### config.mk
export PLATFORM = asap7
export DESIGN_NAME = mc_ctrl_fsm
export DESIGN_NICKNAME = d
export VERILOG_FILES = /design/src/rtl/mc_ctrl_pkg.sv /design/src/rtl/alu_op_decode.sv /design/src/rtl/mc_ctrl_fsm.sv
export SDC_FILE = /design/constraint.sdc
export NUM_CORES = 1
export LEC_CHECK = 0
export BUFFER_PORTS_ARGS = -buffer_cell BUFx4_ASAP7_75t_R
export CAP_MARGIN = 20
export CELL_PAD_IN_SITES_DETAIL_PLACEMENT = 1
export CELL_PAD_IN_SITES_GLOBAL_PLACEMENT = 2
export CORE_ASPECT_RATIO = 0.9
export CORE_MARGIN = 1
export CORE_UTILIZATION = 25
export CORNER = TC
export DETAILED_ROUTE_END_ITERATION = 8
export GPL_TIMING_DRIVEN = 0
export PLACE_DENSITY_LB_ADDON = 0.1
export SYNTH_ARGS = -nofsm -noshare
export SYNTH_HDL_FRONTEND = slang
export SYNTH_SLANG_ARGS = --single-unit
### constraint.sdc
# times in ps, capacitances in fF
create_clock -name clk -period 247 [get_ports clk]
set_input_delay 49.4 -clock clk [delete_from_list [all_inputs] [get_ports clk]]
set_output_delay 49.4 -clock clk [all_outputs]
set_load 1 [all_outputs]
### src/rtl/mc_ctrl_pkg.sv
// Shared definitions for the multi-cycle MIPS control FSM.
//   state_t      : FSM state encodings (3 encodings unused, recovered to IF)
//   alu_cls_t    : how a state chooses its ALU operation
//   ALU_*        : datapath ALU operation codes
//   OP_* / FN_*  : supported opcode and R-type funct values
//   SRCA_*/SRCB_*/PCSRC_*/DST_*/M2R_* : datapath mux selects
package mc_ctrl_pkg;

    typedef enum logic [3:0] {
        S_IF  = 4'd0,  S_ID  = 4'd1,  S_EXR = 4'd2,  S_EXI = 4'd3,
        S_WBR = 4'd4,  S_WBI = 4'd5,  S_MA  = 4'd6,  S_MRD = 4'd7,
        S_WBL = 4'd8,  S_MWR = 4'd9,  S_BR  = 4'd10, S_JMP = 4'd11,
        S_JAL = 4'd12
    } state_t;

    // AC_DECODE is used in ID: ALU does PC+offset, decoder validates opcode.
    typedef enum logic [2:0] {
        AC_ADD, AC_SUB, AC_FUNCT, AC_IMM, AC_DECODE
    } alu_cls_t;

    localparam logic [2:0] ALU_AND = 3'b000;
    localparam logic [2:0] ALU_OR  = 3'b001;
    localparam logic [2:0] ALU_ADD = 3'b010;
    localparam logic [2:0] ALU_XOR = 3'b011;
    localparam logic [2:0] ALU_NOR = 3'b100;
    localparam logic [2:0] ALU_LUI = 3'b101;
    localparam logic [2:0] ALU_SUB = 3'b110;
    localparam logic [2:0] ALU_SLT = 3'b111;

    localparam logic [5:0] OP_RTYPE = 6'b000000;
    localparam logic [5:0] OP_J     = 6'b000010;
    localparam logic [5:0] OP_JAL   = 6'b000011;
    localparam logic [5:0] OP_BEQ   = 6'b000100;
    localparam logic [5:0] OP_BNE   = 6'b000101;
    localparam logic [5:0] OP_ADDI  = 6'b001000;
    localparam logic [5:0] OP_SLTI  = 6'b001010;
    localparam logic [5:0] OP_ANDI  = 6'b001100;
    localparam logic [5:0] OP_ORI   = 6'b001101;
    localparam logic [5:0] OP_XORI  = 6'b001110;
    localparam logic [5:0] OP_LUI   = 6'b001111;
    localparam logic [5:0] OP_LW    = 6'b100011;
    localparam logic [5:0] OP_SW    = 6'b101011;

    localparam logic [5:0] FN_ADD = 6'b100000;
    localparam logic [5:0] FN_SUB = 6'b100010;
    localparam logic [5:0] FN_AND = 6'b100100;
    localparam logic [5:0] FN_OR  = 6'b100101;
    localparam logic [5:0] FN_XOR = 6'b100110;
    localparam logic [5:0] FN_NOR = 6'b100111;
    localparam logic [5:0] FN_SLT = 6'b101010;

    localparam logic       SRCA_PC     = 1'b0;
    localparam logic       SRCA_REG    = 1'b1;
    localparam logic [1:0] SRCB_REG    = 2'd0;
    localparam logic [1:0] SRCB_FOUR   = 2'd1;
    localparam logic [1:0] SRCB_IMM    = 2'd2;
    localparam logic [1:0] SRCB_IMM_SH = 2'd3;
    localparam logic [1:0] PCSRC_ALU    = 2'd0;
    localparam logic [1:0] PCSRC_ALUOUT = 2'd1;
    localparam logic [1:0] PCSRC_JUMP   = 2'd2;
    localparam logic [1:0] DST_RT = 2'd0;
    localparam logic [1:0] DST_RD = 2'd1;
    localparam logic [1:0] DST_RA = 2'd2;
    localparam logic [1:0] M2R_ALU = 2'd0;
    localparam logic [1:0] M2R_MDR = 2'd1;
    localparam logic [1:0] M2R_PC  = 2'd2;

    // States that hold a memory access open until mem_ready.
    function automatic logic is_wait_state(state_t s);
        return (s == S_IF) || (s == S_MRD) || (s == S_MWR);
    endfunction

endpackage

### src/rtl/alu_op_decode.sv
// Combinational ALU operation decoder.
//   cls     in  : ALU class of the current state
//   opcode  in  : IR[31:26]
//   funct   in  : IR[5:0]
//   alu_op  out : ALU operation code
//   illegal out : unsupported opcode (AC_DECODE) or funct (AC_FUNCT)
module alu_op_decode
    import mc_ctrl_pkg::*;
(
    input  alu_cls_t   cls,
    input  logic [5:0] opcode,
    input  logic [5:0] funct,
    output logic [2:0] alu_op,
    output logic       illegal
);

    always_comb begin
        alu_op  = ALU_ADD;
        illegal = 1'b0;
        case (cls)
            AC_SUB: alu_op = ALU_SUB;
            AC_FUNCT: begin
                case (funct)
                    FN_ADD:  alu_op = ALU_ADD;
                    FN_SUB:  alu_op = ALU_SUB;
                    FN_AND:  alu_op = ALU_AND;
                    FN_OR:   alu_op = ALU_OR;
                    FN_XOR:  alu_op = ALU_XOR;
                    FN_NOR:  alu_op = ALU_NOR;
                    FN_SLT:  alu_op = ALU_SLT;
                    default: illegal = 1'b1;
                endcase
            end
            AC_IMM: begin
                // Only reached for I-type arithmetic; addi falls to the ADD default.
                case (opcode)
                    OP_SLTI: alu_op = ALU_SLT;
                    OP_ANDI: alu_op = ALU_AND;
                    OP_ORI:  alu_op = ALU_OR;
                    OP_XORI: alu_op = ALU_XOR;
                    OP_LUI:  alu_op = ALU_LUI;
                    default: alu_op = ALU_ADD;
                endcase
            end
            AC_DECODE: begin
                case (opcode)
                    OP_RTYPE, OP_LW, OP_SW, OP_ADDI, OP_SLTI, OP_ANDI, OP_ORI,
                    OP_XORI, OP_LUI, OP_BEQ, OP_BNE, OP_J, OP_JAL: illegal = 1'b0;
                    default: illegal = 1'b1;
                endcase
            end
            default: alu_op = ALU_ADD;
        endcase
    end

endmodule

### src/rtl/mc_ctrl_fsm.sv
// Multi-cycle MIPS control FSM (IF/ID/EX/MEM/WB) with memory ready stalls.
//   clk, rst_n          : clock, synchronous active-low reset
//   opcode, funct       : instruction fields from IR
//   zero                : ALU zero flag, used in BR
//   mem_ready           : memory completes the pending access this cycle
//   alu_op, alu_src_a/b : ALU control
//   pc_src, pc_write    : PC update control
//   iord, mem_read/write: memory port control
//   ir_write, reg_dst, mem_to_reg, reg_write : IR / register file control
//   state               : current state (debug)
//   err_illegal, err_timeout : sticky error flags
module mc_ctrl_fsm
    import mc_ctrl_pkg::*;
#(
    parameter int ST_W   = 4,
    parameter int MEM_TO = 15
) (
    input  logic            clk,
    input  logic            rst_n,
    input  logic [5:0]      opcode,
    input  logic [5:0]      funct,
    input  logic            zero,
    input  logic            mem_ready,
    output logic [2:0]      alu_op,
    output logic            alu_src_a,
    output logic [1:0]      alu_src_b,
    output logic [1:0]      pc_src,
    output logic            pc_write,
    output logic            iord,
    output logic            mem_read,
    output logic            mem_write,
    output logic            ir_write,
    output logic [1:0]      reg_dst,
    output logic [1:0]      mem_to_reg,
    output logic            reg_write,
    output logic [ST_W-1:0] state,
    output logic            err_illegal,
    output logic            err_timeout
);

    localparam int CNT_W = (MEM_TO > 1) ? $clog2(MEM_TO + 1) : 1;

    state_t             state_q, state_d;
    alu_cls_t           cls;
    logic               dec_illegal;
    logic [CNT_W-1:0]   wait_cnt;
    logic               timeout;

    assign state = ST_W'(state_q);

    // mem_ready wins over a timeout landing in the same cycle.
    assign timeout = (MEM_TO != 0) && is_wait_state(state_q) && !mem_ready &&
                     (wait_cnt == CNT_W'(MEM_TO));

    alu_op_decode u_dec (
        .cls     (cls),
        .opcode  (opcode),
        .funct   (funct),
        .alu_op  (alu_op),
        .illegal (dec_illegal)
    );

    always_ff @(posedge clk) begin
        if (!rst_n) begin
            state_q     <= S_IF;
            wait_cnt    <= '0;
            err_illegal <= 1'b0;
            err_timeout <= 1'b0;
        end else begin
            state_q <= state_d;
            // Counts only while an access is stalled; any exit clears it, so
            // every entry into IF/MRD/MWR starts from zero.
            if (is_wait_state(state_q) && !mem_ready && !timeout)
                wait_cnt <= (&wait_cnt) ? wait_cnt : wait_cnt + 1'b1;
            else
                wait_cnt <= '0;
            if (dec_illegal) err_illegal <= 1'b1;
            if (timeout)     err_timeout <= 1'b1;
        end
    end

    always_comb begin
        state_d    = S_IF;
        cls        = AC_ADD;
        alu_src_a  = SRCA_PC;
        alu_src_b  = SRCB_REG;
        pc_src     = PCSRC_ALU;
        pc_write   = 1'b0;
        iord       = 1'b0;
        mem_read   = 1'b0;
        mem_write  = 1'b0;
        ir_write   = 1'b0;
        reg_dst    = DST_RT;
        mem_to_reg = M2R_ALU;
        reg_write  = 1'b0;
        // While reset is held every output stays quiescent so memory sees
        // any pending access dropped.
        if (rst_n) begin
            case (state_q)
                S_IF: begin
                    mem_read  = 1'b1;
                    alu_src_b = SRCB_FOUR;
                    if (mem_ready) begin
                        ir_write = 1'b1;
                        pc_write = 1'b1;
                        state_d  = S_ID;
                    end
                end
                S_ID: begin
                    alu_src_b = SRCB_IMM_SH;
                    cls       = AC_DECODE;
                    case (opcode)
                        OP_RTYPE:     state_d = S_EXR;
                        OP_LW, OP_SW: state_d = S_MA;
                        OP_ADDI, OP_SLTI, OP_ANDI, OP_ORI, OP_XORI, OP_LUI:
                                      state_d = S_EXI;
                        OP_BEQ, OP_BNE: state_d = S_BR;
                        OP_J:         state_d = S_JMP;
                        OP_JAL:       state_d = S_JAL;
                        default:      state_d = S_IF;
                    endcase
                end
                S_EXR: begin
                    alu_src_a = SRCA_REG;
                    cls       = AC_FUNCT;
                    state_d   = dec_illegal ? S_IF : S_WBR;
                end
                S_EXI: begin
                    alu_src_a = SRCA_REG;
                    alu_src_b = SRCB_IMM;
                    cls       = AC_IMM;
                    state_d   = S_WBI;
                end
                S_WBR: begin
                    reg_write = 1'b1;
                    reg_dst   = DST_RD;
                end
                S_WBI: reg_write = 1'b1;
                S_MA: begin
                    alu_src_a = SRCA_REG;
                    alu_src_b = SRCB_IMM;
                    state_d   = (opcode == OP_SW) ? S_MWR : S_MRD;
                end
                S_MRD: begin
                    iord     = 1'b1;
                    mem_read = 1'b1;
                    if (mem_ready)    state_d = S_WBL;
                    else if (timeout) state_d = S_IF;
                    else              state_d = S_MRD;
                end
                S_WBL: begin
                    reg_write  = 1'b1;
                    mem_to_reg = M2R_MDR;
                end
                S_MWR: begin
                    iord      = 1'b1;
                    mem_write = 1'b1;
                    state_d   = (mem_ready || timeout) ? S_IF : S_MWR;
                end
                S_BR: begin
                    alu_src_a = SRCA_REG;
                    cls       = AC_SUB;
                    pc_src    = PCSRC_ALUOUT;
                    pc_write  = (opcode == OP_BNE) ? !zero : zero;
                end
                S_JMP: begin
                    pc_src   = PCSRC_JUMP;
                    pc_write = 1'b1;
                end
                S_JAL: begin
                    pc_src     = PCSRC_JUMP;
                    pc_write   = 1'b1;
                    reg_write  = 1'b1;
                    reg_dst    = DST_RA;
                    mem_to_reg = M2R_PC;
                end
                default: state_d = S_IF;
            endcase
        end
    end

endmodule
## Yosys cells after proc, flatten, opt, wreduce, memory -nomap -nowiden

Memories as Yosys holds them, arrays and structs flattened.
Cells that the tools add are included.

| operators by class | value |
|---|---|
| $add $sub $neg | 1 |
| equality and inequality tests | 31 |
| muxes and demuxes | 38 |
| reductions and logical operators | 19 |

Operators with widths:

| kind | number |
|---|---|
| == test 6 bit, second input constant | 8 |
| == test 6 x 4 -> 1 bit, second input constant | 5 |
| one-hot mux 4 bit (7 select lines) | 1 |
| == test 4 bit, second input constant | 6 |
| one-hot mux 3 bit (6 select lines) | 1 |
| two-way mux 1 bit | 17 |
| == test 4 x 3 -> 1 bit, second input constant | 4 |
| one-hot mux 3 bit (5 select lines) | 1 |
| two-way mux 4 bit | 3 |
| one-hot mux 2 bit (2 select lines) | 3 |
| one-hot mux 3 bit (4 select lines) | 1 |
| two-way mux 3 bit | 3 |
| one-hot mux 3 bit (3 select lines) | 1 |
| == test 4 x 2 -> 1 bit, second input constant | 2 |
| two-way mux 2 bit | 4 |
| OR reduction 2 bit | 4 |
| OR reduction 4 bit | 2 |
| OR reduction 7 bit | 1 |
| == test 3 x 2 -> 1 bit, second input constant | 2 |
| == test 6 x 3 -> 1 bit, second input constant | 1 |
| one-hot mux 2 bit (3 select lines) | 1 |
| adder 4 x 1 -> 4 bit, second input constant | 1 |
| == test 4 x 1 -> 1 bit, second input constant | 1 |
| logical NOT 4 bit | 1 |
| 9 further kinds | 15 |

| word-level totals | value |
|---|---|
| bits in registers | 10 |
| bits in read-only memories | 320 |
| input bits | 16 |
| output and inout port bits | 24 |
| logic and storage cells | 95 |
| memories | 2 |

Memories:

| name | words | width | read ports | clocked after Yosys merged registers in | write ports | RTL line | RTL |
|---|---|---|---|---|---|---|---|
| (no name shown) | 64 | 4 | 1 | 0 | 0 | mc_ctrl_fsm.sv:112 | `case (opcode)` |
| (no name shown) | 64 | 1 | 1 | 0 | 0 | alu_op_decode.sv:46 | `case (opcode)` |

## Logic depth before layout (Yosys ltp)

Gate-level depths: netlist of run 1.

| depth | value |
|---|---|
| word-level depth | 8 |
| gate-level depth with buffers | 6 |
| depth with buffers taken out | 5 |

## By module

A second synthesis of run 1 with hierarchy kept.

| unflattened totals | value |
|---|---|
| cells, all modules | 158 |
| area, all modules | 17.146 um^2 |

Modules (own cells, without submodules):

| module | instances | cells each | area each (um^2) | sequential area each (um^2) |
|---|---|---|---|---|
| mc_ctrl_fsm | 1 | 117 | 13.443 | 2.916 |
| alu_op_decode | 1 | 41 | 3.703 | 0.000 |

## Worst setup path after synthesis of run 1

OpenSTA, ideal clock, no wires.

| path | value |
|---|---|
| kind | input-to-output |
| start point | in opcode[3] |
| end point | out pc_write |
| arrival | 216.5 ps |
| data required time | 197.6 ps |
| slack | -18.9 ps |
| cell stages on the path | 6 |
| path buffers | 1 |
| path through | BUFx6f OR3x1 OR4x1 XNOR2x1 OA211x2 OA21x2 |

| on the way | value |
|---|---|
| longest elaborated chain between the ends | 4 |

Ends and longest elaborated chain:

| what | RTL line | RTL |
|---|---|---|
| from (decl) | mc_ctrl_fsm.sv:20 | `input logic [5:0] opcode,` |
| == test 6 x 3 -> 1 bit | mc_ctrl_fsm.sv:164 | `pc_write = (opcode == OP_BNE) ? !zero : zero;` |
| two-way mux 1 bit | mc_ctrl_fsm.sv:164 |  |
| one-hot mux 1 bit (3 select lines) | mc_ctrl_fsm.sv:99 | `case (state_q)` |
| two-way mux 1 bit | mc_ctrl_fsm.sv:98 | `if (rst_n) begin` |
| to (decl) | mc_ctrl_fsm.sv:28 | `output logic pc_write,` |

No other way between the ends.

## Final worst setup path of run 1

| path | value |
|---|---|
| start point | reg state_q[0], in the netlist state[0] |
| end point | out pc_write |

| on the way | value |
|---|---|
| longest elaborated chain between the ends | 4 |
| elaborated cells between the ends (all ways) | 7 |
| those cells by class | eq/ne: 3; mux: 2; reduce/logical: 2 |

Ends and longest elaborated chain:

| what | RTL line | RTL |
|---|---|---|
| from (decl) | mc_ctrl_fsm.sv:43 | `state_t state_q, state_d;` |
| from (signal assigned) | mc_ctrl_fsm.sv:70 | `state_q <= state_d;` |
| == test 4 bit | mc_ctrl_fsm.sv:99 |  |
| OR reduction 2 bit (no source line) | -- |  |
| one-hot mux 1 bit (3 select lines) (*) | mc_ctrl_fsm.sv:99 |  |
| two-way mux 1 bit (*) | mc_ctrl_fsm.sv:98 |  |

Every way passes the cells marked *; elsewhere a longest branch is shown, timed or not.

==> impl_metrics.env, run 1 <==
export IMPL_status="finished with violations"
export IMPL_violations="setup timing"
export IMPL_cts_clk_slew_worst_paths_ps=20
export IMPL_clk_latency_ps=40
export IMPL_crit_fanout=10
export IMPL_maxSlewViolCount=0
export IMPL_final_common_cell="BUFx4"
export IMPL_drtAntennaViolNets=0
export IMPL_finalHoldViolCount=0
export IMPL_num_antenna_cells=0
export IMPL_synth_top_area_cell="DFFHQNx1"
export IMPL_numClockSinks=10
export IMPL_tns_ps=-793
export IMPL_worstPathArrival_ps=257
export IMPL_portBuffers=37
export IMPL_critPathLaunchType="flip-flop"
export IMPL_skew_ps=2.15
export IMPL_r2r_start="state[3]"
export IMPL_dieWidth_um=10.6
export IMPL_fin_crit_sh_pct=124
export IMPL_rrSetupSlack_ps=-12
export IMPL_finalCriticalPeriod_ps=307
export IMPL_drive_gt1_share_pct=53.5
export IMPL_synth_area_top_cells="DFFHQNx1 (17%), AND3x1 (10%), AND4x1 (7.3%), AO21x1 (7.3%), AND2x2 (5.8%)"
export IMPL_gp_congestion=0.525
export IMPL_avgSynthCellArea_sq_um=0.108
export IMPL_dp_cells=247
export IMPL_place_ws_ps=-59.2
export IMPL_wl_m3_um=230
export IMPL_pin_count=40
export IMPL_initial_core_util_pct=25.9
export IMPL_slew_headroom_pct=85.0
export IMPL_routed_wl_um=507
export IMPL_wire_per_inst_um=1.88
export IMPL_drc=0
export IMPL_r2r_cells=8
export IMPL_end_kind="output pin"
export IMPL_critPathKind="reg -> out"
export IMPL_synthSimpleGateAreaFrac_pct=37.9
export IMPL_synth_comb_area_leader="simple AND/OR/NAND/NOR gates"
export IMPL_layout_common_cells="BUFx4 (22), BUFx6f (19), AND3x1 (15)"
export IMPL_holdWs_ps=54.0
export IMPL_dieHeight_um=9.75
export IMPL_async_flop_share_pct=0
export IMPL_grt_pass1_vias=1657
export IMPL_crit_start="state[0]"
export IMPL_synth_cells=154
export IMPL_syn_to_final_growth_pct=57.4
export IMPL_cts_tree="built"
export IMPL_die_area_sq_um=103
export IMPL_post_drt_via_cell_ratio=6.29
export IMPL_placementRows=28
export IMPL_layout_nets=231
export IMPL_num_vias=1693
export IMPL_htreeDepth=1
export IMPL_max_cap_viol_count=0
export IMPL_setup_viol=24
export IMPL_rsz0062_at_grt="yes"
export IMPL_dr_pass1_iters=2
export IMPL_routed_wl_m4_um=29
export IMPL_design_core_area_sq_um=64.5
export IMPL_utilization_pct=40.7
export IMPL_drt_iter0_drc=32
export IMPL_seq_area_frac_synth_pct=17.5
export IMPL_yosys_most_used_dff="DFFHQNx1"
export IMPL_grt_max_degree=11
export IMPL_ctsHoldBuffers=0
export IMPL_synth_nets=170
export IMPL_root_buffer="BUFx2"
export IMPL_p_leak_nw=32.4
export IMPL_fin_area_sq_um=26.3
export IMPL_setup_slack_ps=-59.8
export IMPL_p_per_area_nw_per_um2=5380
export IMPL_dpl_instance_area_sq_um=22.2
export IMPL_yosys_warnings=1
export IMPL_grt_pass1_wl_um=794
export IMPL_synth_compound_area_share_pct=25.6
export IMPL_min_path_type="in -> reg"
export IMPL_syn_area_sq_um=16.7
export IMPL_cts_inserted_buffers=3
export IMPL_cts_buffer_depth=2
export IMPL_dp_hpwl_um=370
export IMPL_synth_fa_ha_area_share_pct=0.787
export IMPL_fmax_ghz=3.26
export IMPL_instances_no_fill=269
export IMPL_ir_drop_mv=1.01
export IMPL_synthXorXnorAreaFrac_pct=4.90
export IMPL_grt_use_total_pct=5.94
export IMPL_ys_ff_latch=10
export IMPL_yosys_area_top_type_share_pct=17.5
export IMPL_endpoint="pc_write"
export IMPL_synth_cell_types=33
export IMPL_worst_pin_slew_ps=48.0
export IMPL_worstPathRequired_ps=198
export IMPL_r2r_end="wait_cnt[2]"
export IMPL_overflow=0
export IMPL_wl_m2_um=227
export IMPL_p_total_mw=0.141
-- cell families (layout without fill, tap and decap cells) --
kind of cell / count (synthesis) / after routing
flops: 10 / 10
fa+ha+maj: 1 / 1
simple gates: 68 / 68
compound gates: 40 / 40
buf+inv: 30 / 89
xor+xnor: 5 / 5
-- state kept, by name (all words and copies together), names as in the netlist --
| signal | flops |
|---|---|
| wait_cnt | 4 |
| state | 4 |
| err_illegal | 1 |
| err_timeout | 1 |
-- power by group --
part           switching, mW  total, mW  internal, mW  leakage [nW]
Combinational         0.0263     0.0607        0.0343          29.9
Sequential           0.00140     0.0512        0.0498          2.32
Clock                 0.0168     0.0294        0.0125         0.205
-- per-layer routing --
metal	share of wire (%)	vias up	track usage (%)
M5	3.9	0	2.08
M7	0	-	0
M3	45	74	10.9
M2	45	926	14.3
M1	-	671	-
M4	5.7	22	1.59
M6	0	0	0
-- cell usage after synthesis, drive strengths merged, types with 2 or more instances --
cell type	instances
XNOR2	2
OR3	7
OR4	3
BUF	11
AND4	12
NOR2	2
OA211	6
NAND2	9
AO221	2
DFFHQN	10
OA21	8
AND3	20
INV	19
AOI21	2
AO32	3
XOR2	3
AO21	14
OAI21	3
AND2	11
-- worst max-delay path, cell delays in order (launching register included) --
cell and delay (ps):
DFFHQNx1 54, BUFx6f 25, BUFx3 24, BUFx6f 22, OA211x2 39, OA21x2 25, BUFx4 25
-- layout make-up --
class                      instances  area (sq um)
sequential                        10          2.95
timing repair buffer              56          6.30
buffer                            11          1.66
inverter                          19          1.08
fill                             422          38.2
clock buffer                       3         0.219
multi-input combinational        114          12.4
tap                               56          1.63
-- timing repair --
| action | in CTS | in global routing |
|---|---|---|
| setup buffers | 14 | 6 |
| endpoints found under the setup margin | 23 | 25 |
| resized for setup | 47 | 11 |
| cloned | 0 | 0 |
| pin swaps | 15 | 10 |
-- worst min-delay path by stage --
stage / to / cells past startpoint / start / slack, ps
floorplan: wait_cnt[1] / 2 / mem_ready / 61
global placement: wait_cnt[3] / 2 / wait_cnt[3] / 65
detailed placement: wait_cnt[3] / 2 / wait_cnt[3] / 66
CTS: err_timeout / 3 / mem_ready / 55
global route: err_timeout / 3 / mem_ready / 55
finish: err_timeout / 3 / mem_ready / 54
Power figures use the tool's default switching activity.
==> run 2, diff against run 1 <==
--- a/config.mk
+++ b/config.mk
@@ -11,7 +11,7 @@
 export CELL_PAD_IN_SITES_GLOBAL_PLACEMENT = 2
 export CORE_ASPECT_RATIO = 0.9
 export CORE_MARGIN = 1
-export CORE_UTILIZATION = 25
+export CORE_UTILIZATION = 28
 export CORNER = TC
 export DETAILED_ROUTE_END_ITERATION = 8
 export GPL_TIMING_DRIVEN = 0
==> constraint.sdc (replaced) <==
# times in ps, capacitances in fF
create_clock -name clk -period 247 [get_ports clk]
set_input_delay 24.7 -clock clk [delete_from_list [all_inputs] [get_ports clk]]
set_output_delay 24.7 -clock clk [all_outputs]
set_load 1 [all_outputs]
==> impl_metrics.env, run 2 (same netlist as run 1, synthesis figures left out) <==
export IMPL_post_drt_via_cell_ratio=6.47
export IMPL_min_path_type="in -> reg"
export IMPL_fin_area_sq_um=24.5
export IMPL_drc=0
export IMPL_grt_pass1_vias=1600
export IMPL_finalCriticalPeriod_ps=284
export IMPL_cp_cell_sequence="BUFx2 -> AND3x1 -> AO21x1 -> AND2x2 -> BUFx4"
export IMPL_cts_tree="built"
export IMPL_rsz0062_at_grt="yes"
export IMPL_dieHeight_um=9.32
export IMPL_final_common_cell="BUFx4"
export IMPL_multiInputGateArea_sq_um=12.1
export IMPL_crit_fanout=10
export IMPL_htreeDepth=1
export IMPL_cp_slowest_cell="DFFHQNx1"
export IMPL_utilization_pct=43.1
export IMPL_syn_to_final_growth_pct=46.9
export IMPL_status="finished with violations"
export IMPL_instances_no_fill=259
export IMPL_cts_clk_slew_worst_paths_ps=20
export IMPL_wire_per_inst_um=1.87
export IMPL_slew_headroom_pct=84.8
export IMPL_max_cap_viol_count=0
export IMPL_overflow=0
export IMPL_root_buffer="BUFx2"
export IMPL_worstPathRequired_ps=222
export IMPL_grt_use_total_pct=6.26
export IMPL_cts_buffer_depth=2
export IMPL_final_seq_area_sq_um=2.93
export IMPL_critPathKind="reg -> out"
export IMPL_gp_congestion=0.532
export IMPL_setup_slack_ps=-37.0
export IMPL_portBuffers=37
export IMPL_grt_pass1_wl_um=762
export IMPL_dpl_instance_area_sq_um=22.0
export IMPL_nFillCells=402
export IMPL_fin_crit_sh_pct=115
export IMPL_end_kind="output pin"
export IMPL_routed_wl_um=485
export IMPL_clk_latency_ps=40
export IMPL_cpPeakStageDelay_ps=67
export IMPL_ir_drop_mv=1.42
export IMPL_grt_max_degree=11
export IMPL_dp_hpwl_um=370
export IMPL_drt_iter0_drc=38
export IMPL_cts_inserted_buffers=3
export IMPL_worstPathArrival_ps=259
export IMPL_drive_gt1_share_pct=50.7
export IMPL_placementRows=26
export IMPL_layout_common_cells="BUFx4 (31), AND3x1 (17), INVx1 (14), AO21x1 (14), AND4x1 (12)"
export IMPL_initial_core_util_pct=29.3
export IMPL_layout_nets=224
export IMPL_critPathLaunchType="flip-flop"
export IMPL_worst_pin_slew_ps=48.6
export IMPL_num_antenna_cells=0
export IMPL_num_vias=1677
export IMPL_holdWs_ps=27.6
export IMPL_die_area_sq_um=94.5
export IMPL_dp_cells=243
export IMPL_fmax_ghz=3.52
export IMPL_pin_count=40
export IMPL_maxSlewViolCount=0
export IMPL_violations="setup timing"
export IMPL_setup_viol=19
export IMPL_drtAntennaViolNets=0
export IMPL_dr_pass1_iters=3
export IMPL_design_core_area_sq_um=56.9
export IMPL_dieWidth_um=10.1
export IMPL_finalHoldViolCount=0
export IMPL_p_leak_nw=27.3
export IMPL_skew_ps=2.73
export IMPL_p_per_area_nw_per_um2=6130
export IMPL_numClockSinks=10
export IMPL_place_ws_ps=-22.6
==> run 2: critical path, delay by kind of cell (launching register included) <==
family                 cells  cell delay, ps
AO/OA/AOI/OAI              1              24
buffers and inverters      2              65
AND/OR/NAND/NOR            2              61
flip-flops                 1              67
==> run 2: layout make-up <==
cell class	instances	area share, %
multi-input combinational	114	49.5
timing repair buffer	49	21.5
sequential	10	12.0
tap	52	6.19
buffer	11	5.23
inverter	19	4.28
clock buffer	4	1.37
==> run 2: where the power goes <==
| part | switching [mW] | internal, mW | total [mW] |
|---|---|---|---|
| Clock | 0.0176 | 0.0198 | 0.0374 |
| Combinational | 0.0265 | 0.0352 | 0.0618 |
| Sequential | 0.00136 | 0.0498 | 0.0511 |
| Total | 0.0455 | 0.105 | 0.150 |
==> run 2: per-layer routing <==
layer / global-route usage, % / wire length [um] / up-vias
M1: - / - / 659
M2: 14.8 / 197 / 906
M3: 12.1 / 230 / 87
M4: 1.40 / 36 / 25
M5: 1.89 / 20 / 0
M6: 0 / 0 / 0
M7: 0 / 0 / -
==> run 2: metrics by stage <==
step	TNS (ps)	power, mW
6_report	-335	0.150
5_1_grt	-465	0.155
4_1_cts	-306	0.148
3_5_place_dp	-56.9	0.105
3_3_place_gp	-51.2	0.105
2_1_floorplan	0	0.0875
==> run 2: path summary, 6_finish.rpt <==
check,start,end,slack (ps),cells past startpoint
worst max-delay path,state[3],alu_src_b[1],-37,5
worst max register to register,state[3],wait_cnt[3],-3,7
worst min-delay path,mem_ready,err_timeout,28,3
worst min register to register,wait_cnt[3],wait_cnt[3],66,2
==> run 2: timing repair <==
item / CTS / global route
pin swaps: 7 / 7
hold endpoints to repair: 0 / 0
hold buffers: 0 / 0
resized for setup: 16 / 9
setup buffers: 8 / 4
endpoints found under the setup margin: 16 / 19
==> run 3, diff against run 2 <==
--- a/config.mk
+++ b/config.mk
@@ -15,7 +15,7 @@
 export CORNER = TC
 export DETAILED_ROUTE_END_ITERATION = 8
 export GPL_TIMING_DRIVEN = 0
-export PLACE_DENSITY_LB_ADDON = 0.1
+export PLACE_DENSITY = 0.76
 export SYNTH_ARGS = -nofsm -noshare
 export SYNTH_HDL_FRONTEND = slang
 export SYNTH_SLANG_ARGS = --single-unit
==> impl_metrics.env, run 3 (same netlist as run 1, synthesis figures left out) <==
export IMPL_cts_tree="built"
export IMPL_worstPathRequired_ps=222
export IMPL_cts_inserted_buffers=3
export IMPL_gp_congestion=0.519
export IMPL_cp_cell_sequence="BUFx6f -> INVx8 -> AND3x4 -> AND5x2 -> AND4x1 -> OR3x1 -> BUFx4f"
export IMPL_hold_end="wait_cnt[1]"
export IMPL_wire_per_inst_um=1.90
export IMPL_rsz0062_at_grt="yes"
export IMPL_crit_start="state[0]"
export IMPL_end_kind="output pin"
export IMPL_holdPathStages=3
export IMPL_layout_common_cells="BUFx4 (30), BUFx3 (17), AND3x1 (15)"
export IMPL_ir_drop_mv=1.36
export IMPL_overflow=0
export IMPL_drive_gt1_share_pct=53.9
export IMPL_maxSlewViolCount=0
export IMPL_r2r_cells=8
export IMPL_dieHeight_um=9.32
export IMPL_post_drt_via_cell_ratio=6.27
export IMPL_min_path_type="in -> reg"
export IMPL_num_vias=1687
export IMPL_crit_fanout=5
export IMPL_cts_clk_slew_worst_paths_ps=21
export IMPL_place_ws_ps=-18.2
export IMPL_status="finished with violations"
export IMPL_finalCriticalPeriod_ps=282
export IMPL_violations="setup timing"
export IMPL_grt_use_total_pct=6.66
export IMPL_numClockSinks=10
export IMPL_routed_wl_m4_um=49
export IMPL_p_leak_nw=30.5
export IMPL_skew_ps=2.12
export IMPL_portBuffers=37
export IMPL_rrSetupSlack_ps=-14
export IMPL_cts_buffer_depth=2
export IMPL_drt_iter0_drc=31
export IMPL_clk_latency_ps=40
export IMPL_fmax_ghz=3.55
export IMPL_num_antenna_cells=0
export IMPL_finalHoldViolCount=0
export IMPL_pin_count=40
export IMPL_cp_slowest_cell="DFFHQNx1"
export IMPL_utilization_pct=45.3
export IMPL_drtAntennaViolNets=0
export IMPL_die_area_sq_um=94.5
export IMPL_initial_core_util_pct=29.3
export IMPL_grt_max_degree=11
export IMPL_r2r_start="state[0]"
export IMPL_nFillCells=408
export IMPL_worstPathArrival_ps=257
export IMPL_dpl_instance_area_sq_um=22.0
export IMPL_r2r_end="wait_cnt[2]"
export IMPL_wl_m3_um=258
export IMPL_critPathLaunchType="flip-flop"
export IMPL_cpPeakStageDelay_ps=54
export IMPL_final_common_cell="BUFx4"
export IMPL_htreeDepth=1
export IMPL_fin_area_sq_um=25.8
export IMPL_wl_m2_um=189
export IMPL_dr_pass1_iters=2
export IMPL_placementRows=26
export IMPL_setup_slack_ps=-34.9
export IMPL_worst_pin_slew_ps=50.1
export IMPL_design_core_area_sq_um=56.9
export IMPL_setup_viol=19
export IMPL_slew_headroom_pct=84.3
export IMPL_critPathKind="reg -> out"
export IMPL_layout_nets=234
export IMPL_p_per_area_nw_per_um2=5820
export IMPL_dp_hpwl_um=369
export IMPL_grt_pass1_vias=1650
export IMPL_grt_pass1_wl_um=812
export IMPL_fin_crit_sh_pct=114
export IMPL_syn_to_final_growth_pct=54.5
export IMPL_dieWidth_um=10.1
export IMPL_root_buffer="BUFx2"
export IMPL_max_cap_viol_count=0
export IMPL_routed_wl_um=511
export IMPL_drc=0
export IMPL_min_from="mem_ready"
run 3: cell count changes in the layout (fill, tap and decap cells not counted), sizes merged:
cell | previous run | this run
BUF | 64 | 74
run 3: how the worst max path moves through the flow:
stage	depth (start not counted)	endpoint	slack [ps]
floorplan	6	state[2]	13
finish	7	alu_op[2]	-35
global route	7	alu_op[2]	-43
detailed placement	7	alu_op[2]	-18
CTS	7	alu_op[2]	-35
global placement	7	alu_op[2]	-21
run 3: final cells by class:
cell class	instances	area, sq um	area share (%)
multi-input combinational	114	12.4	48.0
buffer	10	1.27	4.92
inverter	19	1.05	4.07
clock buffer	4	0.335	1.30
sequential	10	2.93	11.4
timing repair buffer	60	6.30	24.4
tap	52	1.52	5.89
run 3: timing repair:
action                                  in CTS  in global routing
gates resized for setup                     23                 14
endpoints found under the setup margin      18                 21
pin swaps                                    6                  5
hold buffers                                 0                  0
setup buffers                               17                  6
run 3: per-layer routing:
metal  GRT usage, %  share of wire, %
M6                0                 0
M2             14.5                37
M5            0.945               2.5
M7                0                 0
M4             2.85               9.6
M3             13.8                50
run 3: per-stage QoR:
| stage | power, mW | hold WS [ps] | setup TNS (ps) | instances |
|---|---|---|---|---|
| after floorplan | 0.0875 | 36.1 | 0 | 154 |
| after detailed placement | 0.105 | 68.7 | -51.5 | 243 |
| after CTS | 0.149 | 24.0 | -291 | 264 |
| after global routing | 0.154 | 25.0 | -427 | 269 |
| final | 0.150 | 24.2 | -303 | 269 |
| after global placement | 0.104 | 65.2 | -54.4 | 243 |
run 3: worst max-delay path: cells and delay by family (launching register included):
kind,cells,cell delay (ps)
simple gates,4,108
buf+inv,3,52
flops,1,54
run 3: power by group:
part | leakage [nW] | internal [mW] | switching [mW]
sequential | 2.26 | 0.0498 | 0.00141
clock | 0.341 | 0.0198 | 0.0178
combinational | 27.9 | 0.0344 | 0.0267
total | 30.5 | 0.104 | 0.0459
